--- src/rtl/rom_ctrl_pkg.sv ---
// rtl/rom_ctrl_pkg.sv - shared state encoding and constants for the ROM fetch sequencer
package rom_ctrl_pkg;

  typedef enum logic [2:0] {
    ST_IDLE  = 3'd0,
    ST_FETCH = 3'd1,
    ST_WAIT  = 3'd2,
    ST_ISSUE = 3'd3,
    ST_HALT  = 3'd4
  } state_t;

  localparam logic [9:0] DEF_HALT_WORD = 10'h3FF;
  localparam int         WAIT_CNT_W    = 3;

endpackage

--- src/rtl/fetch_pc_reg.sv ---
// rtl/fetch_pc_reg.sv - program counter with clear/increment/hold, drives PC and ROM address
module fetch_pc_reg
  import rom_ctrl_pkg::*;
#(
  parameter int ADDR_W = 6
) (
  input  logic              Clk,
  input  logic              Resetn,
  input  logic              i_clr,
  input  logic              i_inc,
  output logic [ADDR_W-1:0] o_pc,
  output logic [ADDR_W-1:0] o_rom_addr
);

  logic [ADDR_W-1:0] r_pc;

  always_ff @(posedge Clk or negedge Resetn) begin
    if (!Resetn) begin
      r_pc <= '0;
    end else if (i_clr) begin
      r_pc <= '0;
    end else if (i_inc) begin
      r_pc <= r_pc + 1'b1;
    end
  end

  assign o_pc       = r_pc;
  assign o_rom_addr = r_pc;

endmodule

--- src/rtl/rom_fetch_ctrl.sv ---
// rtl/rom_fetch_ctrl.sv - ROM fetch sequencer feeding the function decoder
// SINGLE_STEP_EN adds the Step port and gates every ISSUE exit on it.
module rom_fetch_ctrl
  import rom_ctrl_pkg::*;
#(
  parameter int                ADDR_W    = 6,
  parameter int                DATA_W    = 10,
  parameter int                ROM_LAT   = 1,
  parameter int                PROG_LEN  = 32,
  parameter logic [DATA_W-1:0] HALT_WORD = DATA_W'(DEF_HALT_WORD)
) (
  input  logic              Clk,
  input  logic              Resetn,
  input  logic              Start,
  input  logic              Abort,
`ifdef SINGLE_STEP_EN
  input  logic              Step,
`endif
  output logic [ADDR_W-1:0] RomAddr,
  output logic              RomRd,
  input  logic [DATA_W-1:0] RomData,
  output logic [DATA_W-1:0] FuncOUT,
  output logic              FuncValid,
  input  logic              FuncDone,
  output logic [ADDR_W-1:0] PC,
  output logic              Busy,
  output logic              Halted
);

  localparam logic [WAIT_CNT_W-1:0] LAT_LOAD = WAIT_CNT_W'(ROM_LAT - 1);
  localparam logic [ADDR_W-1:0]     LAST_PC  = ADDR_W'(PROG_LEN - 1);

  state_t                r_state, w_next;
  logic [WAIT_CNT_W-1:0] r_wait_cnt;
  logic [DATA_W-1:0]     r_func_out;
  logic                  r_func_valid, r_rom_rd, r_busy, r_halted;
  logic                  w_pc_clr, w_pc_inc, w_data_rdy, w_accept, w_adv;

  fetch_pc_reg #(.ADDR_W(ADDR_W)) u_pc (
    .Clk       (Clk),
    .Resetn    (Resetn),
    .i_clr     (w_pc_clr),
    .i_inc     (w_pc_inc),
    .o_pc      (PC),
    .o_rom_addr(RomAddr)
  );

  assign w_data_rdy = (r_state == ST_WAIT) && (r_wait_cnt == '0);
  assign w_accept   = (r_state == ST_ISSUE) && r_func_valid && FuncDone;
`ifdef SINGLE_STEP_EN
  // The accepted word leaves ISSUE parked with FuncValid low until Step arrives.
  assign w_adv      = (r_state == ST_ISSUE) && !r_func_valid && Step;
`else
  assign w_adv      = w_accept;
`endif

  always_comb begin
    w_next   = r_state;
    w_pc_clr = 1'b0;
    w_pc_inc = 1'b0;
    if (Abort) begin
      w_next   = ST_IDLE;
      w_pc_clr = 1'b1;
    end else begin
      case (r_state)
        ST_IDLE, ST_HALT: begin
          if (Start) begin
            w_next   = ST_FETCH;
            w_pc_clr = 1'b1;
          end
        end
        ST_FETCH: w_next = ST_WAIT;
        ST_WAIT: begin
          if (w_data_rdy) begin
            w_next = (RomData == HALT_WORD) ? ST_HALT : ST_ISSUE;
          end
        end
        ST_ISSUE: begin
          if (w_adv) begin
            if (PC == LAST_PC) begin
              w_next = ST_HALT;
            end else begin
              w_next   = ST_FETCH;
              w_pc_inc = 1'b1;
            end
          end
        end
        default: w_next = ST_IDLE;
      endcase
    end
  end

  // Status outputs are registered from the next state so they line up with r_state.
  always_ff @(posedge Clk or negedge Resetn) begin
    if (!Resetn) begin
      r_state      <= ST_IDLE;
      r_wait_cnt   <= '0;
      r_func_out   <= '0;
      r_func_valid <= 1'b0;
      r_rom_rd     <= 1'b0;
      r_busy       <= 1'b0;
      r_halted     <= 1'b0;
    end else begin
      r_state  <= w_next;
      r_rom_rd <= (w_next == ST_FETCH);
      r_busy   <= (w_next == ST_FETCH) || (w_next == ST_WAIT) || (w_next == ST_ISSUE);
      r_halted <= (w_next == ST_HALT);
      if (r_state == ST_FETCH) begin
        r_wait_cnt <= LAT_LOAD;
      end else if ((r_state == ST_WAIT) && (r_wait_cnt != '0)) begin
        r_wait_cnt <= r_wait_cnt - 1'b1;
      end
      if (!Abort && w_data_rdy) begin
        r_func_out <= RomData;
      end
      if (Abort) begin
        r_func_valid <= 1'b0;
      end else if (w_data_rdy) begin
        r_func_valid <= (RomData != HALT_WORD);
      end else if (w_accept) begin
        r_func_valid <= 1'b0;
      end
    end
  end

  assign RomRd     = r_rom_rd;
  assign FuncOUT   = r_func_out;
  assign FuncValid = r_func_valid;
  assign Busy      = r_busy;
  assign Halted    = r_halted;

endmodule

--- config.mk ---
export PLATFORM = ihp-sg13g2
export DESIGN_NAME = rom_fetch_ctrl
export DESIGN_NICKNAME = d
export VERILOG_FILES = /design/src/rtl/rom_ctrl_pkg.sv /design/src/rtl/fetch_pc_reg.sv /design/src/rtl/rom_fetch_ctrl.sv
export SDC_FILE = /design/constraint.sdc
export NUM_CORES = 1
export LEC_CHECK = 0
export BUFFER_PORTS_ARGS = -buffer_cell sg13g2_buf_4
export CORE_UTILIZATION = 53
export DETAILED_ROUTE_END_ITERATION = 16
export PLACE_DENSITY = 0.88
export SKIP_CTS_REPAIR_TIMING = 1
export SLEW_MARGIN = 15
export SYNTH_ARGS = -nofsm -noshare
export SYNTH_HDL_FRONTEND = slang
export SYNTH_SLANG_ARGS = --single-unit
--- constraint.sdc ---
create_clock -name Clk -period 1.6 [get_ports Clk]
set_clock_uncertainty 0.05 [all_clocks]
set_input_delay 0.08 -clock Clk [delete_from_list [all_inputs] [get_ports Clk]]
set_output_delay 0.08 -clock Clk [all_outputs]
set_load 0.05 [all_outputs]
Word-level counts from Yosys, hierarchy flattened
Index checks and enable logic that the tools add are counted.
- multiplexer cells: 21
- eq/ne operators: 11
- reductions and logical operators: 15
- add/subtract/negate cells: 2
- operators with widths (kind ; count):
    $mux 3 ; 8
    $eq 3x2->1 const B ; 4
    $mux 6 ; 2
    $pmux 3 s4 ; 1
    $eq 10x10->1 const B ; 1
    $mux 1 ; 10
    $ne 10x10->1 const B ; 1
    $add 6x1->6 const B ; 1
    $eq 3x1->1 const B ; 2
    $eq 3x3->1 const B ; 2
    $eq 6x5->1 const B ; 1
    $logic_not 3->1 ; 2
    $reduce_bool 3->1 ; 2
    $logic_and 1x1->1 ; 5
    $reduce_bool 2->1 ; 2
    $sub 3x1->3 const B ; 1
    $logic_or 1x1->1 ; 2
    $reduce_or 2->1 ; 1
    $logic_not 1->1 ; 1
- input port bits: 15
- logic and storage cells: 57
- output and inout port bits: 26
- bits in registers: 26

Depth between registers and ports, before layout
Gate-level depths: netlist (run 1).
- depth after elaboration: 9
- mapped depth: 5
- gate-level depth less buffers: 4

Hierarchy
Synthesis (run 1) repeated with hierarchy kept, for this count alone.
- cell total of the unflattened synthesis: 122
- area, all modules: 2257.0 µm²
- by module, submodules not included (module ; seq. area each (µm²) ; times used ; cells each ; area an instance (µm²)):
    rom_fetch_ctrl ; 930.8 ; 1 ; 91 ; 1730.9
    fetch_pc_reg ; 293.9 ; 1 ; 31 ; 526.2

Worst setup path before layout (run 1)
No wires, ideal clock.
- kind: reg-to-reg
- from: register u_pc.r_pc[0] (netlist: u_pc.o_pc[0])
- to: register r_busy (netlist: Busy)
- clock period less this slack: 1136 ps
- library setup time: 124 ps
- path buffers: 0
- data required time: 1426 ps
- arrival: 962 ps
- setup slack: 464 ps
- cell stages (with the launch flop): 5
- cell sequence: dfrbpq_1 > nand3_1 > nor2_1 > a221oi_1 > or3_2
- word-level cells in the longest chain between the ends: 8
- elaborated cells on any way between the ends: 10
- those cells by class: eq/ne (4); mux (4); reduce/logical (2)
- ends and longest elaborated chain (element ; line ; source):
    start, declared ; fetch_pc_reg.sv:15 ; logic [ADDR_W-1:0] r_pc;
    start signal, assigned ; fetch_pc_reg.sv:23 ; r_pc <= r_pc + 1'b1;
    $eq 6x5->1 * ; rom_fetch_ctrl.sv:80 ; if (PC == LAST_PC) begin
    $mux 3 * ; rom_fetch_ctrl.sv:80 ;
    $mux 3 * ; rom_fetch_ctrl.sv:79 ; if (w_adv) begin
    $pmux 3 s4 * ; rom_fetch_ctrl.sv:65 ; case (r_state)
    $mux 3 * ; rom_fetch_ctrl.sv:61 ; if (Abort) begin
    $eq 3x1->1 or $eq 3x2->1 (tied branches) ; rom_fetch_ctrl.sv:106 ; r_busy <= (w_next == ST_FETCH) || (w_next == ST_WAIT) || (w_next == ST_ISSUE);
    $logic_or 1x1->1 ; rom_fetch_ctrl.sv:106 ;
    $logic_or 1x1->1 * ; rom_fetch_ctrl.sv:106 ;
    end signal, assigned ; rom_fetch_ctrl.sv:106 ;
    end, declared ; rom_fetch_ctrl.sv:36 ; logic r_func_valid, r_rom_rd, r_busy, r_halted;
Every way passes the cells marked *; elsewhere a longest branch is shown, timed or not.
A chain may end at the register's enable or synchronous reset.

==> results_dict.tcl, run 1 <==
set metrics [dict create \
    grtUsagemetal4 0.00425 \
    vias 1083 \
    avgViaCountPerCell 6.12 \
    crit_fanout 8 \
    antenna_found_initial 0 \
    rows 17 \
    yosysSeqAreaShare 0.532 \
    h-tree-depth 2 \
    endpoint_kind "flop" \
    holdPathStages 2 \
    reg2regPathDepth 4 \
    stdcell_area_um2 2980 \
    antennaDiodeCount 0 \
    rsz0062_at_grt "no" \
    avgSynthCellArea_um2 18.4 \
    port_buffers 40 \
    worstPathArrival_ns 1.46 \
    wire_per_inst_um 26.7 \
    post-place-ws_ns 0.253 \
    area_growth_pct 29.6 \
    drc 0 \
    clkLatencyLatePin_ns 0.21 \
    ys_ff_latch 25 \
    grt_pass1_wl_um 7220 \
    syn-num-nets 140 \
    relSlewSlack 0.843 \
    cts.clk_slew.worst_paths_ns 0.09 \
    ys_warn_count 1 \
    finalWorstSetupSlack_ns 0.183 \
    placed_cells 163 \
    grtUsageTotal 0.0649 \
    whs_ns 0.0169 \
    drive_gt1_frac 0.288 \
    ir_worst_vdd_uv 9510 \
    cp_slowest_stage_delay_ns 0.35 \
    hpwl_um 3820 \
    clock_path_buffers 2 \
    cts.sinks 25 \
    crit_path_start_kind "flop" \
    period_share 0.886 \
    post-route-util 0.711 \
    synthCells 125 \
    crit_required_ns 1.64 \
    grt.overflow.total 0 \
    die_x_um 101 \
    grt_pass1_vias 1031 \
    critical_path_class "flop to flop" \
    drt_iter0_markers 77 \
    period_minus_slack_ns 1.42 \
    synth_area_um2 2300 \
    status "finished, final reports clean" \
    p_leak_nw 99.7 \
    synth_cell_types 26 \
    layoutNonFillerInstCount 177 \
    tritoncts "built" \
    power.density_nw_per_um2 643 \
    slew_viol_final 0 \
    metal2_usage 0.198 \
    die_area_um2 10200 \
    start_util 0.549 \
    grt-busiest-layer "Metal2" \
    drt_pass1_iterations 4 \
    nNetsFinal 191 \
    wirelength_um 4720 \
    yosys-top-cells-area "dfrbpq_1, mux2_1, a21oi_1, nand2_1, nor4_2" \
    setup_viol_count_final 0 \
    placedInstanceArea_um2 2820 \
    gp_congestion 0.498 \
    drv_cap 0 \
    taps 0 \
    final_antenna_net_count 0 \
    worstPathCellList "nand2b_1, nor4_2, buf_1, mux2_1" \
    worstMarginPinSlew_ns 0.395 \
    cts_made_buffers 5 \
    ios 41 \
    cp_slowest_cell "nor4_2" \
    drv_fanout 0 \
    gr-usage-metal3 0.0760 \
    yosys.area.top_type "dfrbpq_1" \
    hold_viol 0 \
    grt_max_degree 9 \
    design.core.area_um2 4190 \
    hold_path.class "input pin to flop" \
    max_freq_mhz 706 \
    power_mw 1.92 \
    tns_ns 0 \
    die_y_um 101 \
    clock-root-buffer "buf_2" \
    synth_top_cell_area_share 0.532 \
]
-- sequential cells by signal, summed over array words and instances (netlist names) --
signal and cells:
Halted 1, FuncValid 1, Busy 1, u_pc.o_pc 6
r_wait_cnt 3, RomRd 1, r_state 2, FuncOUT 10
-- worst paths after layout --
path	slack (ns)	to	start
worst max-delay path	0.18	FuncOUT[2]	Halted
worst min-delay path	0.02	FuncOUT[9]	RomData[9]
worst max register to register	0.18	FuncOUT[2]	Halted
worst min register to register	0.26	r_wait_cnt[2]	r_wait_cnt[2]
max in group asynchronous	0.66	FuncOUT[2]	Resetn
min in group asynchronous	0.37	r_state[1]	Resetn
-- critical path: cells and delay by family, from the launching register on --
kind                   cells  cell delay, ns
DFF                        1            0.26
and+or+nand+nor            2            0.53
buffers and inverters      1            0.25
muxes                      1            0.20
-- placed cells by master (no fill, tap or decap), types with 3 or more instances in the layout --
master / instances
buf_4: 40
dfrbpq_1: 25
inv_1: 12
mux2_1: 11
nand2_1: 9
a21oi_1: 9
o21ai_1: 7
nor2_1: 6
dlygate4sd3_1: 6
buf_1: 6
nor2b_1: 5
buf_2: 5
nand2b_1: 4
nand3b_1: 4
nor3_1: 4
nand4_1: 3
nor4_2: 3
nand3_1: 3
and3_1: 3
-- layer usage --
metal,vias to the layer above,part of all wire,wire [um]
Metal1,559,-,-
Metal2,488,0.62,2940
Metal3,36,0.34,1620
Metal4,0,0.035,163
Metal5,-,0,0
-- power by group --
group	switching [mW]	total [mW]	internal, mW
Sequential	0.0644	1.10	1.04
Combinational	0.359	0.616	0.257
Clock	0.131	0.200	0.0685
Total	0.555	1.92	1.36
-- kinds of logic after synthesis --
kind of cell | synth area share
and+or+nand+nor | 0.225
DFF | 0.532
muxes | 0.0867
AOI/OAI and AO/OA | 0.0906
buffers and inverters | 0.0662
-- cell type report --
cell class,instances,area [um^2]
repair buffers,52,722
fillers,183,1210
clock buffers,5,45.4
flip-flops and latches,25,1220
multi-input cells,83,925
clock inverters,3,16.3
inverters,9,49.0
-- cells in the mapped netlist --
cell      number
nand3_1        3
mux2_1        11
buf_1          6
and2_1         1
or2_2          2
nor2_1         6
a21oi_1        9
and3_1         3
or2_1          2
nand2_1        9
nor2b_1        5
buf_16         1
nand4_1        3
nand3b_1       4
nand2b_1       4
a21o_1         1
or3_1          1
nor4_2         3
a22oi_1        2
or3_2          1
nor3_1         4
dfrbpq_1      25
o21ai_1        7
inv_1          9
a221oi_1       2
buf_4          1
(Power assumes the default switching activity.)
==> inputs of run 2 (changes only) <==
MAX_ROUTING_LAYER = Metal4   (was unset)
RECOVER_POWER = 50   (was unset)
==> run 2 against run 1 <==
  * Routed wire length is 0.47% higher
  * Design area is 5.6% lower
  * Final cell count stayed put
  * Critical endpoint unchanged
==> results_dict.tcl, run 2 (synthesis results as in run 1) <==
set metrics [dict create \
    status "finished, final reports clean" \
    wire_per_inst_um 26.8 \
    layoutNonFillerInstCount 177 \
    antenna_found_initial 0 \
    grt_pass1_vias 1036 \
    hold_viol 0 \
    period_share 0.881 \
    max_freq_mhz 709 \
    clkLatencyLatePin_ns 0.22 \
    hold_path.class "input pin to flop" \
    design.core.area_um2 4190 \
    drc 0 \
    grt_pass1_wl_um 7210 \
    finalWorstSetupSlack_ns 0.190 \
    layout_commonest_cell "buf_1" \
    largest_reg_flops 10 \
    antennaDiodeCount 0 \
    ios 41 \
    post-route-util 0.671 \
    h-tree-depth 2 \
    wirelength_um 4740 \
    hp-start "RomData[9]" \
    taps 0 \
    gp_congestion 0.613 \
    power.density_nw_per_um2 649 \
    grt_max_degree 9 \
    final_cell_mix "buf_1, dfrbpq_1, buf_4" \
    cp-startpoint "Halted" \
    cp-endpoint "FuncOUT[2]" \
    wl_metal2_um 2910 \
    reg2regPathDepth 4 \
    grtUsageTotal 0.0908 \
    drive_gt1_frac 0.153 \
    worstMarginPinSlew_ns 0.376 \
    stdcell_area_um2 2820 \
    p_leak_nw 104 \
    relSlewSlack 0.850 \
    crit_required_ns 1.65 \
    period_minus_slack_ns 1.41 \
    switching_share 0.302 \
    regToRegSetupSlack_ns 0.19 \
    switchingPower_mw 0.552 \
    port_buffers 40 \
    rr_startpoint "Halted" \
    cts.sinks 25 \
    drt_pass1_iterations 4 \
    cts_made_buffers 5 \
    tritoncts "built" \
    power_frac_comb 0.288 \
    nNetsFinal 191 \
    drv_fanout 0 \
    r2r-end "FuncOUT[2]" \
    die_area_um2 10200 \
    setup_viol_count_final 0 \
    hpwl_um 3820 \
    grt.overflow.total 0 \
    routed-wl-metal4_um 200 \
    fillers 200 \
    post-place-ws_ns 0.253 \
    crit_path_start_kind "flop" \
    seq_power_share 0.600 \
    crit_fanout 8 \
    critical_path_class "flop to flop" \
    final_antenna_net_count 0 \
    power_mw 1.83 \
    area_growth_pct 22.3 \
    drv_cap 0 \
    drt_iter0_markers 84 \
    slew_viol_final 0 \
    tns_ns 0 \
    p_int_mw 1.28 \
    clock-root-buffer "buf_2" \
    rsz0062_at_grt "no" \
    placed_cells 163 \
    cts.clk_slew.worst_paths_ns 0.09 \
    vias 1090 \
    worstPathArrival_ns 1.45 \
    wl_metal3_um 1630 \
    whs_ns 0.0116 \
    endpoint_kind "flop" \
    die_y_um 101 \
    clock_path_buffers 2 \
    placedInstanceArea_um2 2820 \
    clkPwrFrac 0.111 \
    start_util 0.549 \
    rows 17 \
    die_x_um 101 \
    ir_worst_vdd_uv 6100 \
    avgViaCountPerCell 6.16 \
]
-- run 2: changes by cell type in the layout (fill, tap and decap cells not counted), sizes merged --
cell / delta
dlygate4sd2: +1
buf: -1
-- run 2: how the worst min path moves through the flow --
stage	endpoint	cells after the start	slack, ns
floorplan	FuncValid	1	0.08
global placement	FuncValid	2	0.20
detailed placement	Halted	2	0.20
CTS	FuncValid	2	-0.04
global route	FuncOUT[9]	2	0.0001
finish	FuncOUT[9]	2	0.01
-- run 2: critical path, cell delays in order (launching register included) --
cell      delay, ns
dfrbpq_1       0.27
nand2b_1       0.18
nor4_2         0.33
buf_1          0.26
mux2_1         0.20
-- run 2: layout make-up --
class / count / area [um^2] / share of cell area
Sequential cell: 25 / 1220 / 0.435
Multi-Input combinational cell: 83 / 925 / 0.329
Timing Repair Buffer: 52 / 555 / 0.197
Inverter: 9 / 49.0 / 0.0174
Clock buffer: 5 / 45.4 / 0.0161
Clock inverter: 3 / 16.3 / 0.00580
-- run 2: power by group through the flow --
stage	Sequential, mW	Combinational, mW	Clock [mW]
after floorplan	1.33	0.167	0
after global placement	1.11	0.595	0
after detailed placement	1.12	0.611	0
after CTS	1.11	0.614	0.206
after global routing	1.11	0.560	0.229
final	1.10	0.527	0.203
-- run 2: metal layers --
layer | track usage | share of wire | vias up
Metal1 | - | - | 557
Metal2 | 0.199 | 0.61 | 495
Metal3 | 0.0760 | 0.34 | 38
Metal4 | 0.00236 | 0.042 | 0
Metal5 | - | 0 | -
==> inputs of run 3 (changes only) <==
PLACE_DENSITY = unset   (was 0.88)
PLACE_DENSITY_LB_ADDON = 0.3   (was unset)
==> run 3 against run 2 <==
  * Die area unchanged
  * Clock power down 2%
  * Via count down 0.28%
  * Utilization up 3.3 points
  * Setup slack better by 0.090 ns
  * Sequential power about the same
==> results_dict.tcl, run 3 (synthesis results as in run 1) <==
set metrics [dict create \
    p_leak_nw 98.7 \
    crit_cells 4 \
    worstPathCellList "or3_1, nor4_2, buf_1, mux2_1" \
    crit_required_ns 1.64 \
    grtUsagemetal4 0 \
    grt_max_degree 9 \
    grt.overflow.total 0 \
    critical-path-top-delay-family "simple AND/OR/NAND/NOR gates" \
    drc 0 \
    reg2regPathDepth 4 \
    port_buffers 40 \
    grtUsageTotal 0.0859 \
    worstMarginPinSlew_ns 0.261 \
    cp.buffers_inverters 1 \
    setup_viol_count_final 0 \
    die_x_um 101 \
    die_area_um2 10200 \
    power_frac_comb 0.290 \
    layout_commonest_cell "buf_4" \
    critical_path_class "flop to flop" \
    placed_cells 162 \
    design.core.area_um2 4190 \
    layoutNonFillerInstCount 181 \
    grt-busiest-layer "Metal2" \
    drv_fanout 0 \
    drt_pass1_iterations 4 \
    power.density_nw_per_um2 615 \
    period_minus_slack_ns 1.32 \
    switching_share 0.296 \
    endpoint_kind "flop" \
    nNetsFinal 195 \
    h-tree-depth 2 \
    relSlewSlack 0.896 \
    vias 1087 \
    avgViaCountPerCell 6.01 \
    die_y_um 101 \
    clkPwrFrac 0.109 \
    seq_power_share 0.601 \
    ir_worst_vdd_uv 2390 \
    final_antenna_net_count 0 \
    tritoncts "built" \
    switchingPower_mw 0.538 \
    cts.sinks 25 \
    hpwl_um 3580 \
    whs_ns 0.0152 \
    start_util 0.549 \
    clock_path_buffers 2 \
    cp_slowest_stage_delay_ns 0.27 \
    rows 17 \
    fillers 194 \
    metal2_usage 0.161 \
    grt_pass1_wl_um 6880 \
    final_cell_mix "buf_4, dfrbpq_1, buf_1" \
    hold_viol 0 \
    p_int_mw 1.28 \
    power_mw 1.82 \
    grt_pass1_vias 1041 \
    drt_iter0_markers 105 \
    cts_made_buffers 5 \
    holdPathStages 2 \
    status "finished, final reports clean" \
    cp_slowest_cell "buf_1" \
    antenna_found_initial 0 \
    gp_congestion 0.712 \
    largest_reg_flops 10 \
    slew_viol_final 0 \
    taps 0 \
    ios 41 \
    area_growth_pct 28.4 \
    clkLatencyLatePin_ns 0.21 \
    drv_cap 0 \
    wirelength_um 4490 \
    cts.clk_slew.worst_paths_ns 0.08 \
    worstPathArrival_ns 1.36 \
    period_share 0.825 \
    hold_path.class "input pin to flop" \
    crit_fanout 8 \
    antennaDiodeCount 0 \
    rsz0062_at_grt "no" \
    wire_per_inst_um 24.8 \
    max_freq_mhz 758 \
    crit_path_start_kind "flop" \
    gr-usage-metal3 0.0937 \
    clock-root-buffer "buf_2" \
    drive_gt1_frac 0.204 \
    tns_ns 0 \
    regToRegSetupSlack_ns 0.28 \
]
run 3: changes by cell type in the layout (fill, tap and decap cells not counted), sizes merged:
cell and change:
dlygate4sd3 +5, dlygate4sd2 -1
run 3: path summary, 6_finish.rpt:
path / from / to
worst min-delay path: RomData[8] / FuncOUT[8]
max in group asynchronous: Resetn / FuncOUT[4]
worst min register to register: r_wait_cnt[2] / r_wait_cnt[2]
worst max register to register: r_wait_cnt[0] / FuncOUT[4]
worst max-delay path: r_wait_cnt[0] / FuncOUT[4]
min in group asynchronous: Resetn / r_state[1]
run 3: per-layer routing:
metal   routed length [um]  part of all wire
Metal3                1950              0.43
Metal4                  99             0.022
Metal5                   0                 0
Metal2                2440              0.54
run 3: worst register-to-register path: stages, from the launching register on:
cell and delay (ns):
dfrbpq_1 0.23, or3_1 0.20, nor4_2 0.24, buf_1 0.27, mux2_1 0.21
run 3: power groups by stage:
stage	logic, mW	registers [mW]	clock network (mW)
floorplan	0.167	1.33	0
global placement	0.594	1.12	0
detailed placement	0.600	1.12	0
CTS	0.602	1.10	0.204
global route	0.559	1.11	0.229
finish	0.528	1.09	0.198
run 3: cell type report:
type | instances | area, um^2 | area share
inverters | 9 | 49.0 | 0.0166
flip-flops and latches | 25 | 1220 | 0.414
clock buffers | 5 | 45.4 | 0.0153
clock inverters | 3 | 16.3 | 0.00552
repair buffers | 56 | 695 | 0.235
multi-input cells | 83 | 925 | 0.313
run 3: metrics by stage:
stage                     utilization  setup WS, ns  instance area [um^2]
final                           0.705         0.280                  2960
after global routing            0.705         0.207                  2960
after CTS                       0.686         0.292                  2880
after detailed placement        0.671         0.323                  2820
after global placement          0.671         0.375                  2820
after floorplan                     -         0.464                  2300
